File: src/rtl/fifo_wr_arbiter.sv
// -----------------------------------------------------------------------------
// fifo_wr_arbiter
//   Round-robin, packet-locked arbiter sharing the write port of one async FIFO
//   among NREQ requesters. Everything runs on the FIFO write clock. Once a
//   requester is granted it keeps the FIFO until it transfers a word flagged
//   last, so packets never interleave inside the FIFO.
//
// Ports
//   wrclk     in   1           FIFO write clock, rising edge
//   reset     in   1           asynchronous, active-high reset
//   reqvalid  in   NREQ        per-requester word valid
//   reqlast   in   NREQ        per-requester end-of-packet, qualified by reqvalid
//   reqdata   in   NREQ*WIDTH  requester i at bits [i*WIDTH +: WIDTH]
//   reqready  out  NREQ        per-requester accept
//   full      in   1           registered FIFO full flag (wrclk domain)
//   wr        out  1           FIFO write strobe
//   datain    out  WIDTH       FIFO write data (0 outside XFER)
//   busy      out  1           high while a grant is held (state XFER); this is
//                              also the observable FSM state
//   grant_id  out  IDW         current or last granted requester
//
// Handshake: a word moves from requester i when reqvalid[i] & reqready[i] are
// both high at a rising edge of wrclk. reqready only ever rises for the granted
// requester while full is low; requesters hold valid/data/last until accepted.
// -----------------------------------------------------------------------------
module fifo_wr_arbiter #(
  parameter int WIDTH = 8,
  parameter int NREQ  = 4,
  parameter int IDW   = 2
) (
  input  logic                    wrclk,
  input  logic                    reset,
  input  logic [NREQ-1:0]         reqvalid,
  input  logic [NREQ-1:0]         reqlast,
  input  logic [NREQ*WIDTH-1:0]   reqdata,
  output logic [NREQ-1:0]         reqready,
  input  logic                    full,
  output logic                    wr,
  output logic [WIDTH-1:0]        datain,
  output logic                    busy,
  output logic [IDW-1:0]          grant_id
);

  localparam logic [0:0] IDLE = 1'b0;
  localparam logic [0:0] XFER = 1'b1;

  logic [0:0]       state;
  logic [IDW-1:0]   rr_last;

  logic             any_valid;
  logic [IDW-1:0]   next_grant;
  logic             sel_valid;
  logic             sel_last;
  logic [WIDTH-1:0] sel_data;

  // Round-robin pick: walk candidates from farthest (rr_last itself) down to
  // nearest (rr_last+1), so the nearest valid requester is the last one to
  // overwrite next_grant and therefore wins. The requester just served ends up
  // with the lowest priority.
  always_comb begin : pick
    int idx;
    idx        = 0;
    any_valid  = 1'b0;
    next_grant = rr_last;
    for (int k = NREQ; k >= 1; k--) begin
      idx = int'(rr_last) + k;
      if (idx >= NREQ) idx = idx - NREQ;
      for (int i = 0; i < NREQ; i++) begin
        if (i == idx && reqvalid[i]) begin
          any_valid  = 1'b1;
          next_grant = IDW'(i);
        end
      end
    end
  end

  // Mux of the granted requester's signals.
  always_comb begin
    sel_valid = 1'b0;
    sel_last  = 1'b0;
    sel_data  = '0;
    for (int i = 0; i < NREQ; i++) begin
      if (grant_id == IDW'(i)) begin
        sel_valid = reqvalid[i];
        sel_last  = reqlast[i];
        sel_data  = reqdata[i*WIDTH +: WIDTH];
      end
    end
  end

  // full is registered inside the FIFO, so gating on it here is enough to
  // guarantee no write is ever presented while the FIFO reports full.
  always_comb begin
    reqready = '0;
    if (state == XFER && !full) begin
      for (int i = 0; i < NREQ; i++) begin
        if (grant_id == IDW'(i)) reqready[i] = 1'b1;
      end
    end
  end

  assign busy   = (state == XFER);
  assign wr     = busy & sel_valid & ~full;
  // Drive zero outside XFER so no X ever reaches the FIFO data path.
  assign datain = busy ? sel_data : '0;

  always_ff @(posedge wrclk or posedge reset) begin
    if (reset) begin
      state    <= IDLE;
      grant_id <= '0;
      rr_last  <= IDW'(NREQ - 1);
    end else begin
      case (state)
        IDLE: begin
          if (any_valid) begin
            grant_id <= next_grant;
            rr_last  <= next_grant;
            state    <= XFER;
          end
        end
        XFER: begin
          // wr already implies the granted requester's transfer happened.
          if (wr && sel_last) state <= IDLE;
        end
        default: state <= IDLE;
      endcase
    end
  end

endmodule
File: config.mk
export PLATFORM = ihp-sg13g2
export DESIGN_NAME = fifo_wr_arbiter
export DESIGN_NICKNAME = d
export VERILOG_FILES = /design/src/rtl/fifo_wr_arbiter.sv
export SDC_FILE = /design/constraint.sdc
export NUM_CORES = 1
export LEC_CHECK = 0
export ABC_CLOCK_PERIOD_IN_PS = 840
export BUFFER_PORTS_ARGS = -buffer_cell sg13g2_buf_4
export CORE_AREA = 18 18 81 84
export CTS_CLUSTER_DIAMETER = 40
export DETAILED_ROUTE_END_ITERATION = 12
export DIE_AREA = 0 0 99 102
export PLACE_DENSITY = 0.74
export SETUP_SLACK_MARGIN = 0.4
export SLEW_MARGIN = 40
export SYNTH_ARGS = -nofsm -noshare
export SYNTH_HDL_FRONTEND = slang
export SYNTH_SLANG_ARGS = --single-unit
File: constraint.sdc
create_clock -name wrclk -period 0.84 [get_ports wrclk]
set_clock_uncertainty 0.1 [all_clocks]
set_input_delay 0.168 -clock wrclk [delete_from_list [all_inputs] [get_ports wrclk]]
set_output_delay 0.168 -clock wrclk [all_outputs]
set_load 0.03 [all_outputs]
After elaboration in Yosys (flattened, before gate mapping)
Cells that the tools add are included.

Output and inout port bits: 16. Bits of input ports: 43. Logic and storage cells: 116. Bits in registers: 5.

Reduce and logical (&&, ||, !) cells: 25. Bitwise logic cells: 4. Magnitude comparators: 4. Equal/unequal tests: 15. Add/sub/neg operators: 8. Mux-type cells: 57.

Operators by type and width (number): $eq A3 B32 Y1 const A (8); $eq A2 B32 Y1 const A (4); $logic_not A32 Y1 (4); $mux W32 (4); $mux W8 (5); $mux W2 (16); $mux W1 (30); $logic_and A1 B1 Y1 (18); $sub A3 B3 Y4 const B (3); $ge A3 B3 Y1 const B (3); $add A2 B2 Y3 const B (2); $sub A4 B3 Y5 const B (1); $add A2 B3 Y4 const B (1); $eq A2 B2 Y1 const B (2); $ge A4 B3 Y1 const B (1); $mux W4 (1); $add A2 B1 Y3 const B (1); $and A1 B1 Y1 (2); $eq A2 B1 Y1 const B (1); $logic_not A2 Y1 (1); $not A1 Y1 (2); $pmux W1 S2 (1); $reduce_and A2 Y1 (1); $logic_not A1 Y1 (1).

Logic depth before layout (Yosys ltp)
Gate-level depths: netlist of the first run.

Word-level depth: 23. Mapped depth: 4. Gate-level depth less buffers: 4.

Least setup slack after synthesis of the first run
OpenSTA, ideal clock, no wires.

Path type: register to output. Start: register grant_id[0]. End: output reqready[1]. Arrival: 907 ps. Stages on the path, launching flop included: 5. Slack: -335 ps. Required time: 572 ps. Path buffers: 2. Cells stage by stage: dfrbpq_1 -> buf_2 -> buf_4 -> inv_1 -> nor3_1.

Longest elaborated chain between the ends: 3.

Ends and longest elaborated chain: start: declaration (line 41) `output logic [IDW-1:0] grant_id`; start signal: assignment (line 116) `grant_id <= next_grant;`; $eq A2 B1 Y1 (line 97) `if (grant_id == IDW'(i)) reqready[i] = 1'b1;`; $mux W1 (line 97); $mux W4 (line 95) `if (state == XFER && !full) begin`; end: declaration (line 36) `output logic [NREQ-1:0] reqready,`.

No other way between the ends.

Worst setup path after layout of the first run
Start: register grant_id[1]. End: output wr.

Longest elaborated chain between the ends: 7. Elaborated cells between the ends (all ways): 10. Classes of those cells: 3 x eq/ne; 4 x mux; 2 x bitwise; 1 x reduce/logical.

Ends and longest elaborated chain: $logic_not A2 Y1 (line 83) `if (grant_id == IDW'(i)) begin`; $mux W1 (3 in a row) (line 83); $mux W1 (*) (line 83); $and A1 B1 Y1 (*) (2 in a row) (line 103) `assign wr = busy & sel_valid & ~full;`; end: declaration (line 38) `output logic wr,`.

Every way passes the cells marked *; elsewhere a longest branch is shown, timed or not.

==> results.yml, run 1 <==
status:
  status: "finished with violations"
  violations: "negative setup slack"
yosys:
  synthXorXnorAreaFrac_pct: 0
  synthSimpleGateAreaFrac_pct: 29.1
  yosysTopAreaCell: "mux4_1"
  synth_seq_area_share_pct: 21.7
  yosys_warnings: 1
  syn_avg_cell_area_sq_um: 17.1
  synth-seq-cells: 5
  syn-num-nets: 109
  synth_cell_type_count: 23
  synth_compound_area_share_pct: 4.33
  synth.area.top_cells: "mux4_1, dfrbpq_1, and2_1, buf_8, nor2_1"
  synthMuxAreaShare_pct: 35.5
  syn_inst: 66
  syn_area_sq_um: 1130
  synth_comb_area_leader: "multiplexers"
  synth_top_area_share_pct: 33.8
grt:
  grt_pass1_wl_um: 6470
  grt_pass1_vias: 856
  antenna_found_initial: 0
  grt_max_degree: 9
  track_usage_pct: 6.01
  grt_overflow_total: 0
cts:
  cts_buffer_depth: 2
  numCtsBuffers: 3
  clock-sinks: 5
  htree_num_levels: 1
  tritoncts: "done"
  worstSkewPairLatency_ns: 0.14
  cts_root_buffer: "buf_2"
  clkTransAtPathRegs_ns: 0.04
die:
  io_pins: 59
  core_sq_um: 4010
  die_w_um: 99
  taps: 0
  die_height_um: 102
  rows: 17
  die_area_sq_um: 10100
  initial_utilization_pct: 28.1
sta:
  grt_setup_unrepaired: "yes"
  hold_viol_final: 0
  setup_viol: 20
  finalMaxSlewViolations: 0
  fmax_ghz: 0.885
  layout_setup_ws_ns: -0.290
  post-route-period-util_pct: 135
  relSlewSlack_pct: 94.2
  drv_fanout: 0
  min_period_ns: 1.13
  worst_slew_pin_slew_ns: 0.144
  timing.hold.ws_ns: 0.128
placement:
  globalplace.congestion: 0.491
  pre_cts_ws_ns: -0.125
  dp_hpwl_um: 3340
  numPortBuffers: 58
  dpl-instance-area_sq_um: 2130
  dpl.cell_count: 137
setup_path:
  cp.arrival_ns: 0.86
  crit_type: "flip-flop to output port"
  worstPathRequired_ns: 0.57
  crit_path_end_kind: "output port"
  critPathBufInv: 2
  cpMostUsedCell: "buf_8"
  crit_chain: "buf_8 -> mux4_1 -> nor2b_2 -> buf_8"
  cp-start-kind: "flip-flop"
  cpMaxStageDelayCell: "dfrbpq_2"
  slowest_delay_ns: 0.20
  cp_max_fo: 4
  path_delay_family: "flip-flops"
detailed_routing:
  dr_total_vias: 777
  wl_um: 4300
  avgViaCountPerCell: 4.98
  drt.antenna.violating_nets: 0
  wire_per_inst_um: 27.6
  drtPass1Iterations: 4
  drt_iter0_markers: 41
  drc_errors: 0
flow_run:
  max-cap-violations: 0
cells_and_area:
  fin_cells: 156
  area_growth_pct: 133
  antennaDiodeCount: 0
  fin_util_pct: 65.7
  layout-drive-gt1-share_pct: 65.4
  layout.nets: 200
  fin_area_sq_um: 2630
worst_hold_path:
  min_path_type: "input pin to async pin"
pwr:
  powerDensity_nw_per_um2: 1460
  peakVddDrop_mv: 13.4
  p_leak_nw: 124
-- synth_stat cells --
library cell,n
a22oi_1,2
and2_1,10
and3_1,1
buf_1,1
buf_2,1
buf_4,1
buf_8,2
dfrbpq_1,5
inv_1,5
mux2_2,1
mux4_1,10
nand2_1,2
nand2b_1,2
nand3_1,3
nand4_1,1
nor2_1,6
nor2_2,1
nor2b_1,3
nor3_1,2
nor4_2,1
o21ai_1,3
or2_1,2
or3_2,1
-- cells in the final DEF, fill, tap and decap left out, drive strengths merged --
cell / synthesis / routed
a22oi: 2 / 2
and2: 10 / 10
and3: 1 / 1
buf: 5 / 94
dfrbpq: 5 / 5
inv: 5 / 6
mux2: 1 / 1
mux4: 10 / 10
nand2: 2 / 2
nand2b: 2 / 2
nand3: 3 / 3
nand4: 1 / 1
nor2: 7 / 7
nor2b: 3 / 3
nor3: 2 / 2
nor4: 1 / 1
o21ai: 3 / 3
or2: 2 / 2
or3: 1 / 1
-- power by group --
part | switching [W] | total [W] | internal [W]
clock | 0.0000625 | 0.000136 | 0.0000736
combinational | 0.00109 | 0.00312 | 0.00203
sequential | 0.000102 | 0.000590 | 0.000488
-- timing repair --
action | in CTS | in global routing
hold buffers | 0 | 0
resized for setup | 32 | 10
endpoints found under the setup margin | 21 | 21
setup buffers | 12 | 3
pin swaps | 7 | 4
-- path summary, 6_finish.rpt --
kind / startpoint / endpoint / slack (ns) / cells after the start
max reg2reg: grant_id[1]$_DFFE_PP0P_ / busy$_DFF_PP0_ / -0.19 / 6
max in group asynchronous: reset / busy$_DFF_PP0_ / 0.49 / 2
min: reset / rr_last[1]$_DFFE_PP1P_ / 0.13 / 2
min reg2reg: rr_last[1]$_DFFE_PP1P_ / rr_last[1]$_DFFE_PP1P_ / 0.24 / 2
min in group wrclk: full / busy$_DFF_PP0_ / 0.23 / 4
max: grant_id[1]$_DFFE_PP0P_ / wr / -0.29 / 4
-- cell type report --
type,count,area (sq um)
fill,183,1380
sequential,5,254
multi-input combinational,51,829
timing repair buffer,91,1490
clock inverter,1,5.44
clock buffer,3,27.2
inverter,5,32.7
-- metal layers --
metal / vias up / global-route usage, % / wire length (um)
Metal5: - / 0 / 0
Metal4: 0 / 0 / 48
Metal3: 18 / 8.40 / 1860
Metal2: 324 / 16.5 / 2390
Metal1: 435 / - / -
-- stage by stage --
stage	setup TNS, ns	total power [W]
after global routing	-4.87	0.00404
after CTS	-3.72	0.00368
final	-3.88	0.00385
after global placement	-1.47	0.00274
after detailed placement	-1.63	0.00277
after floorplan	-1.60	0.00214
-- logic make-up (layout without fill, tap and decap cells) --
group / Yosys count / in the layout
and+or+nand+nor: 35 / 35
DFF: 5 / 5
muxes: 11 / 11
buffers and inverters: 10 / 100
AOI/OAI and AO/OA: 5 / 5
-- state kept, by name, summed over array words and instances, names as in the netlist --
| signal | count |
|---|---|
| busy | 1 |
| grant_id | 2 |
| rr_last | 2 |
No activity file was read; power rests on OpenSTA's default activity.
==> run 2, diff against run 1 <==
- CTS_BUF_LIST: not set -> sg13g2_buf_8
==> run 2 against run 1 <==
The flow still finishes with violations (negative setup slack). Critical path type unchanged. Register-to-register slack about the same. Maximum frequency up 2.3%. Setup slack better by 0.025 ns. Via count up 2.8%.
==> results.yml, run 2 (same netlist as run 1, synthesis figures left out) <==
setup_path:
  crit_path_end_kind: "output port"
  crit_type: "flip-flop to output port"
  crit_chain: "buf_8 -> mux4_1 -> and2_2 -> buf_8"
  cp-start-kind: "flip-flop"
  r2r_slack_ns: -0.18
  cp-startpoint: "grant_id[1]$_DFFE_PP0P_"
  worstRegToRegCells: 6
  r2r_end: "busy$_DFF_PP0_"
  cpMaxStageDelayCell: "mux4_1"
  regToRegStartpoint: "grant_id[1]$_DFFE_PP0P_"
  path_delay_family: "multiplexers"
  cpMostUsedCell: "buf_8"
  cp.arrival_ns: 0.84
  cp_max_fo: 8
  critPathBufInv: 2
  worstPathRequired_ns: 0.57
  slowest_delay_ns: 0.23
detailed_routing:
  avgViaCountPerCell: 5.12
  dr_total_vias: 799
  drt_iter0_markers: 20
  drtPass1Iterations: 4
  wl_um: 4340
  wire_per_inst_um: 27.8
  drt.antenna.violating_nets: 0
  drc_errors: 0
die:
  die_area_sq_um: 10100
  taps: 0
  rows: 17
  io_pins: 59
  core_sq_um: 4010
  initial_utilization_pct: 28.1
  die_height_um: 102
  die_w_um: 99
cts:
  numCtsBuffers: 3
  worstSkewPairLatency_ns: 0.12
  cts_root_buffer: "buf_8"
  cts_buffer_depth: 2
  clkTransAtPathRegs_ns: 0.02
  holdBufCountCts: 0
  htree_num_levels: 1
  tritoncts: "done"
  clock-sinks: 5
pwr:
  internal-power_w: 0.00279
  peakVddDrop_mv: 14.0
  p_seq_share_pct: 14.5
  power_frac_comb_pct: 77.0
  powerDensity_nw_per_um2: 1520
  sw_frac_of_total_pct: 31.6
  p_switching_w: 0.00129
  p_clk_share_pct: 8.5
  p_leak_nw: 122
flow_run:
  max-cap-violations: 0
sta:
  setup_viol: 20
  relSlewSlack_pct: 94.2
  min_period_ns: 1.10
  post-route-period-util_pct: 132
  worst_slew_pin_slew_ns: 0.144
  grt_setup_unrepaired: "yes"
  hold_viol_final: 0
  fmax_ghz: 0.905
  drv_fanout: 0
  finalMaxSlewViolations: 0
  layout_setup_ws_ns: -0.265
cells_and_area:
  layout.nets: 200
  layout_commonest_cell: "buf_4"
  antennaDiodeCount: 0
  layout-drive-gt1-share_pct: 65.4
  fin_util_pct: 66.8
  area_growth_pct: 137
  fin_cells: 156
  final_cell_mix: "buf_4, buf_8, buf_1"
grt:
  antenna_found_initial: 0
  grt_max_degree: 9
  grt_pass1_wl_um: 6450
  track_usage_pct: 5.97
  grt_pass1_vias: 856
  grt_overflow_total: 0
placement:
  globalplace.congestion: 0.491
  numPortBuffers: 58
  dpl.cell_count: 137
  dp_hpwl_um: 3340
  pre_cts_ws_ns: -0.125
worst_hold_path:
  min_path_type: "input pin to async pin"
status:
  violations: "negative setup slack"
  status: "finished with violations"
[run 2: cell types whose count changed in the layout (fill, tap and decap cells not counted)]
cell / delta
buf_2: -3
buf_8: +3
[run 2: worst max path at each step]
stage                     end  slack [ns]  cells past startpoint
floorplan           datain[0]       -0.17                      4
global placement           wr       -0.12                      4
detailed placement  datain[6]       -0.12                      4
CTS                 datain[6]       -0.25                      4
global route        datain[0]       -0.30                      4
finish              datain[0]       -0.26                      4
[run 2: cell type report]
| class | instances | area (sq um) |
|---|---|---|
| clock buffer | 3 | 70.8 |
| clock inverter | 1 | 5.44 |
| fill | 181 | 1330 |
| inverter | 5 | 32.7 |
| multi-input combinational | 51 | 829 |
| sequential | 5 | 254 |
| timing repair buffer | 91 | 1490 |
[run 2: per-layer routing]
layer	part of all wire, %	global-route usage, %	vias up	wire length [um]
Metal5	0	0	-	0
Metal2	54	16.2	341	2350
Metal4	2.1	0	0	90
Metal3	44	8.47	22	1900
Metal1	-	-	436	-
[run 2: worst reg2reg max path, delay by kind of cell, from the launching register on]
kind	cells	stage delay [ns]
mux	1	0.21
flops	1	0.20
simple gates	1	0.08
buf+inv	3	0.26
compound gates	1	0.06
[run 2: power by group through the flow]
stage | Combinational [W] | Sequential, W | Clock, W
5_1_grt | 0.00329 | 0.000608 | 0.000371
2_1_floorplan | 0.00153 | 0.000610 | 0
3_5_place_dp | 0.00218 | 0.000591 | 0
4_1_cts | 0.00296 | 0.000585 | 0.000351
6_report | 0.00314 | 0.000592 | 0.000347
3_3_place_gp | 0.00215 | 0.000584 | 0
[run 2: timing repair]
| action | 4_1_cts | 5_1_grt |
|---|---|---|
| pin swaps | 7 | 4 |
| setup buffers | 12 | 3 |
| endpoints found under the setup margin | 21 | 21 |
| resized for setup | 32 | 10 |
[run 2: stage by stage]
step           instance area [sq um]  hold WS, ns  TNS (ns)  total power (W)
5_1_grt                         2680        0.155     -4.13          0.00427
2_1_floorplan                   1240        0.204     -1.60          0.00214
4_1_cts                         2590        0.154     -3.21          0.00390
6_report                        2680        0.155     -3.40          0.00408
3_3_place_gp                    2130        0.228     -1.47          0.00274
3_5_place_dp                    2130        0.231     -1.63          0.00277
==> run 3, diff against run 2 <==
- ABC_CLOCK_PERIOD_IN_PS: 840 -> 1400
- PLACE_DENSITY: 0.74 -> 0.72
- clock period: 0.84 -> 1.4 ns (I/O delays scaled with it)
==> run 3 against run 2 <==
The run now ends clean. Sequential power decreased by 38%. Register-to-register slack improved by 0.60 ns. Global-route usage decreased by 0.55 points. Critical path type unchanged.
==> results.yml, run 3 (same netlist as run 1, synthesis figures left out) <==
sta:
  setup_tns_ns: 0
  layout_setup_ws_ns: 0.166
  post-route-period-util_pct: 88.1
  hold_viol_final: 0
  setup_viol: 0
  drv_fanout: 0
  finalMaxSlewViolations: 0
  fmax_ghz: 0.811
  min_period_ns: 1.23
  grt_setup_unrepaired: "yes"
  worst_slew_pin_slew_ns: 0.166
  relSlewSlack_pct: 93.4
  timing.hold.ws_ns: 0.249
setup_path:
  cpMostUsedCell: "buf_8"
  cp-start-kind: "flip-flop"
  cp_max_fo: 8
  critPathBufInv: 2
  path_delay_family: "multiplexers"
  cpMaxStageDelayCell: "mux4_1"
  cp.arrival_ns: 0.85
  crit_type: "flip-flop to output port"
  crit_chain: "buf_8 -> mux4_1 -> and2_2 -> buf_8"
  slowest_delay_ns: 0.23
  crit_path_end_kind: "output port"
  worstPathRequired_ns: 1.02
grt:
  track_usage_pct: 5.41
  grt_pass1_wl_um: 5900
  grt_pass1_vias: 777
  grt_overflow_total: 0
  antenna_found_initial: 0
  grt_max_degree: 9
pwr:
  p_seq_share_pct: 17.9
  sw_frac_of_total_pct: 33.6
  peakVddDrop_mv: 5.03
  p_switching_w: 0.000695
  internal-power_w: 0.00137
  power_frac_comb_pct: 72.1
  p_leak_nw: 129
  powerDensity_nw_per_um2: 877
  p_clk_share_pct: 10.0
  p_total_w: 0.00207
cts:
  htree_num_levels: 1
  holdBufCountCts: 0
  cts_root_buffer: "buf_8"
  tritoncts: "done"
  cts_buffer_depth: 2
  clock-sinks: 5
  numCtsBuffers: 3
  worstSkewPairLatency_ns: 0.12
  clkTransAtPathRegs_ns: 0.02
detailed_routing:
  drt.antenna.violating_nets: 0
  drc_errors: 0
  wire_per_inst_um: 27.7
  drtPass1Iterations: 4
  wl_metal3_um: 1830
  dr_total_vias: 733
  drt_iter0_markers: 72
  wl_um: 3970
  wirelength_metal2_um: 2130
  avgViaCountPerCell: 5.13
  routed-wl-metal4_um: 2
die:
  rows: 17
  initial_utilization_pct: 28.1
  die_w_um: 99
  taps: 0
  die_height_um: 102
  io_pins: 59
  die_area_sq_um: 10100
  core_sq_um: 4010
cells_and_area:
  multi_input_area_sq_um: 826
  fin_util_pct: 58.8
  antennaDiodeCount: 0
  ff_latch_area_sq_um: 252
  layout.nets: 187
  layout_commonest_cell: "buf_4"
  area_growth_pct: 109
  layout-drive-gt1-share_pct: 65.7
  fillCellCount: 221
  final_cell_mix: "buf_4, buf_8, buf_1"
placement:
  dp_hpwl_um: 3350
  pre_cts_ws_ns: 0.206
  numPortBuffers: 58
  globalplace.congestion: 0.516
flow_run:
  max-cap-violations: 0
worst_hold_path:
  min_path_type: "flip-flop to flip-flop"
status:
  status: "completed"
[run 3: cell types whose count changed in the layout (fill, tap and decap cells not counted)]
| cell | previous run | this run |
|---|---|---|
| dfrbpq_2 | 5 | 4 |
| inv_4 | 1 | 0 |
| buf_16 | 4 | 1 |
| nor2_1 | 2 | 3 |
| nor2_2 | 5 | 4 |
| buf_8 | 25 | 16 |
| dfrbpq_1 | 0 | 1 |
| buf_4 | 42 | 48 |
| inv_2 | 0 | 1 |
| buf_1 | 18 | 11 |
[run 3: power groups by stage]
stage | Clock, W | Sequential (W) | Combinational, W
final | 0.000206 | 0.000370 | 0.00149
after global routing | 0.000216 | 0.000380 | 0.00158
after CTS | 0.000209 | 0.000368 | 0.00145
after detailed placement | 0 | 0.000390 | 0.00119
after global placement | 0 | 0.000388 | 0.00117
after floorplan | 0 | 0.000363 | 0.000915
[run 3: what timing repair did]
action | 4_1_cts | 5_1_grt
endpoints found under the setup margin | 17 | 16
pin swaps | 4 | 3
setup buffers | 11 | 5
gates resized for setup | 20 | 3
[run 3: path summary, 6_finish.rpt]
kind / cells past startpoint / end / slack, ns / from
max: 4 / datain[3] / 0.17 / grant_id[1]$_DFFE_PP0P_
min: 2 / rr_last[1]$_DFFE_PP1P_ / 0.25 / rr_last[1]$_DFFE_PP1P_
max reg2reg: 5 / busy$_DFF_PP0_ / 0.42 / grant_id[1]$_DFFE_PP0P_
min reg2reg: 2 / rr_last[1]$_DFFE_PP1P_ / 0.25 / rr_last[1]$_DFFE_PP1P_
max in group asynchronous: 2 / busy$_DFF_PP0_ / 0.82 / reset
min in group asynchronous: 2 / grant_id[0]$_DFFE_PP0P_ / 0.36 / reset
[run 3: metrics by stage]
step | area, sq um | std cells
6_report | 2360 | 143
5_1_grt | 2360 | 143
4_1_cts | 2300 | 138
3_5_place_dp | 1980 | 123
3_3_place_gp | 1980 | 123
2_1_floorplan | 1240 | 66
[run 3: worst register-to-register path: cells and delay by family (launching register included)]
kind | cells | stage delay, ns
compound gates | 1 | 0.06
flops | 1 | 0.22
buf+inv | 2 | 0.19
mux | 1 | 0.21
simple gates | 1 | 0.08
[run 3: metal layers]
| layer | share of wire (%) | GRT usage (%) | vias to the layer above |
|---|---|---|---|
| Metal1 | - | - | 408 |
| Metal2 | 54 | 13.5 | 323 |
| Metal3 | 46 | 8.58 | 2 |
| Metal4 | 0.050 | 0 | 0 |
| Metal5 | 0 | 0 | - |
[run 3: final cells by class]
cell class                 count  area share [%]
sequential                     5            10.7
multi-input combinational     51            35.0
clock inverter                 1           0.231
timing repair buffer          78            49.8
clock buffer                   3            3.00
inverter                       5            1.23
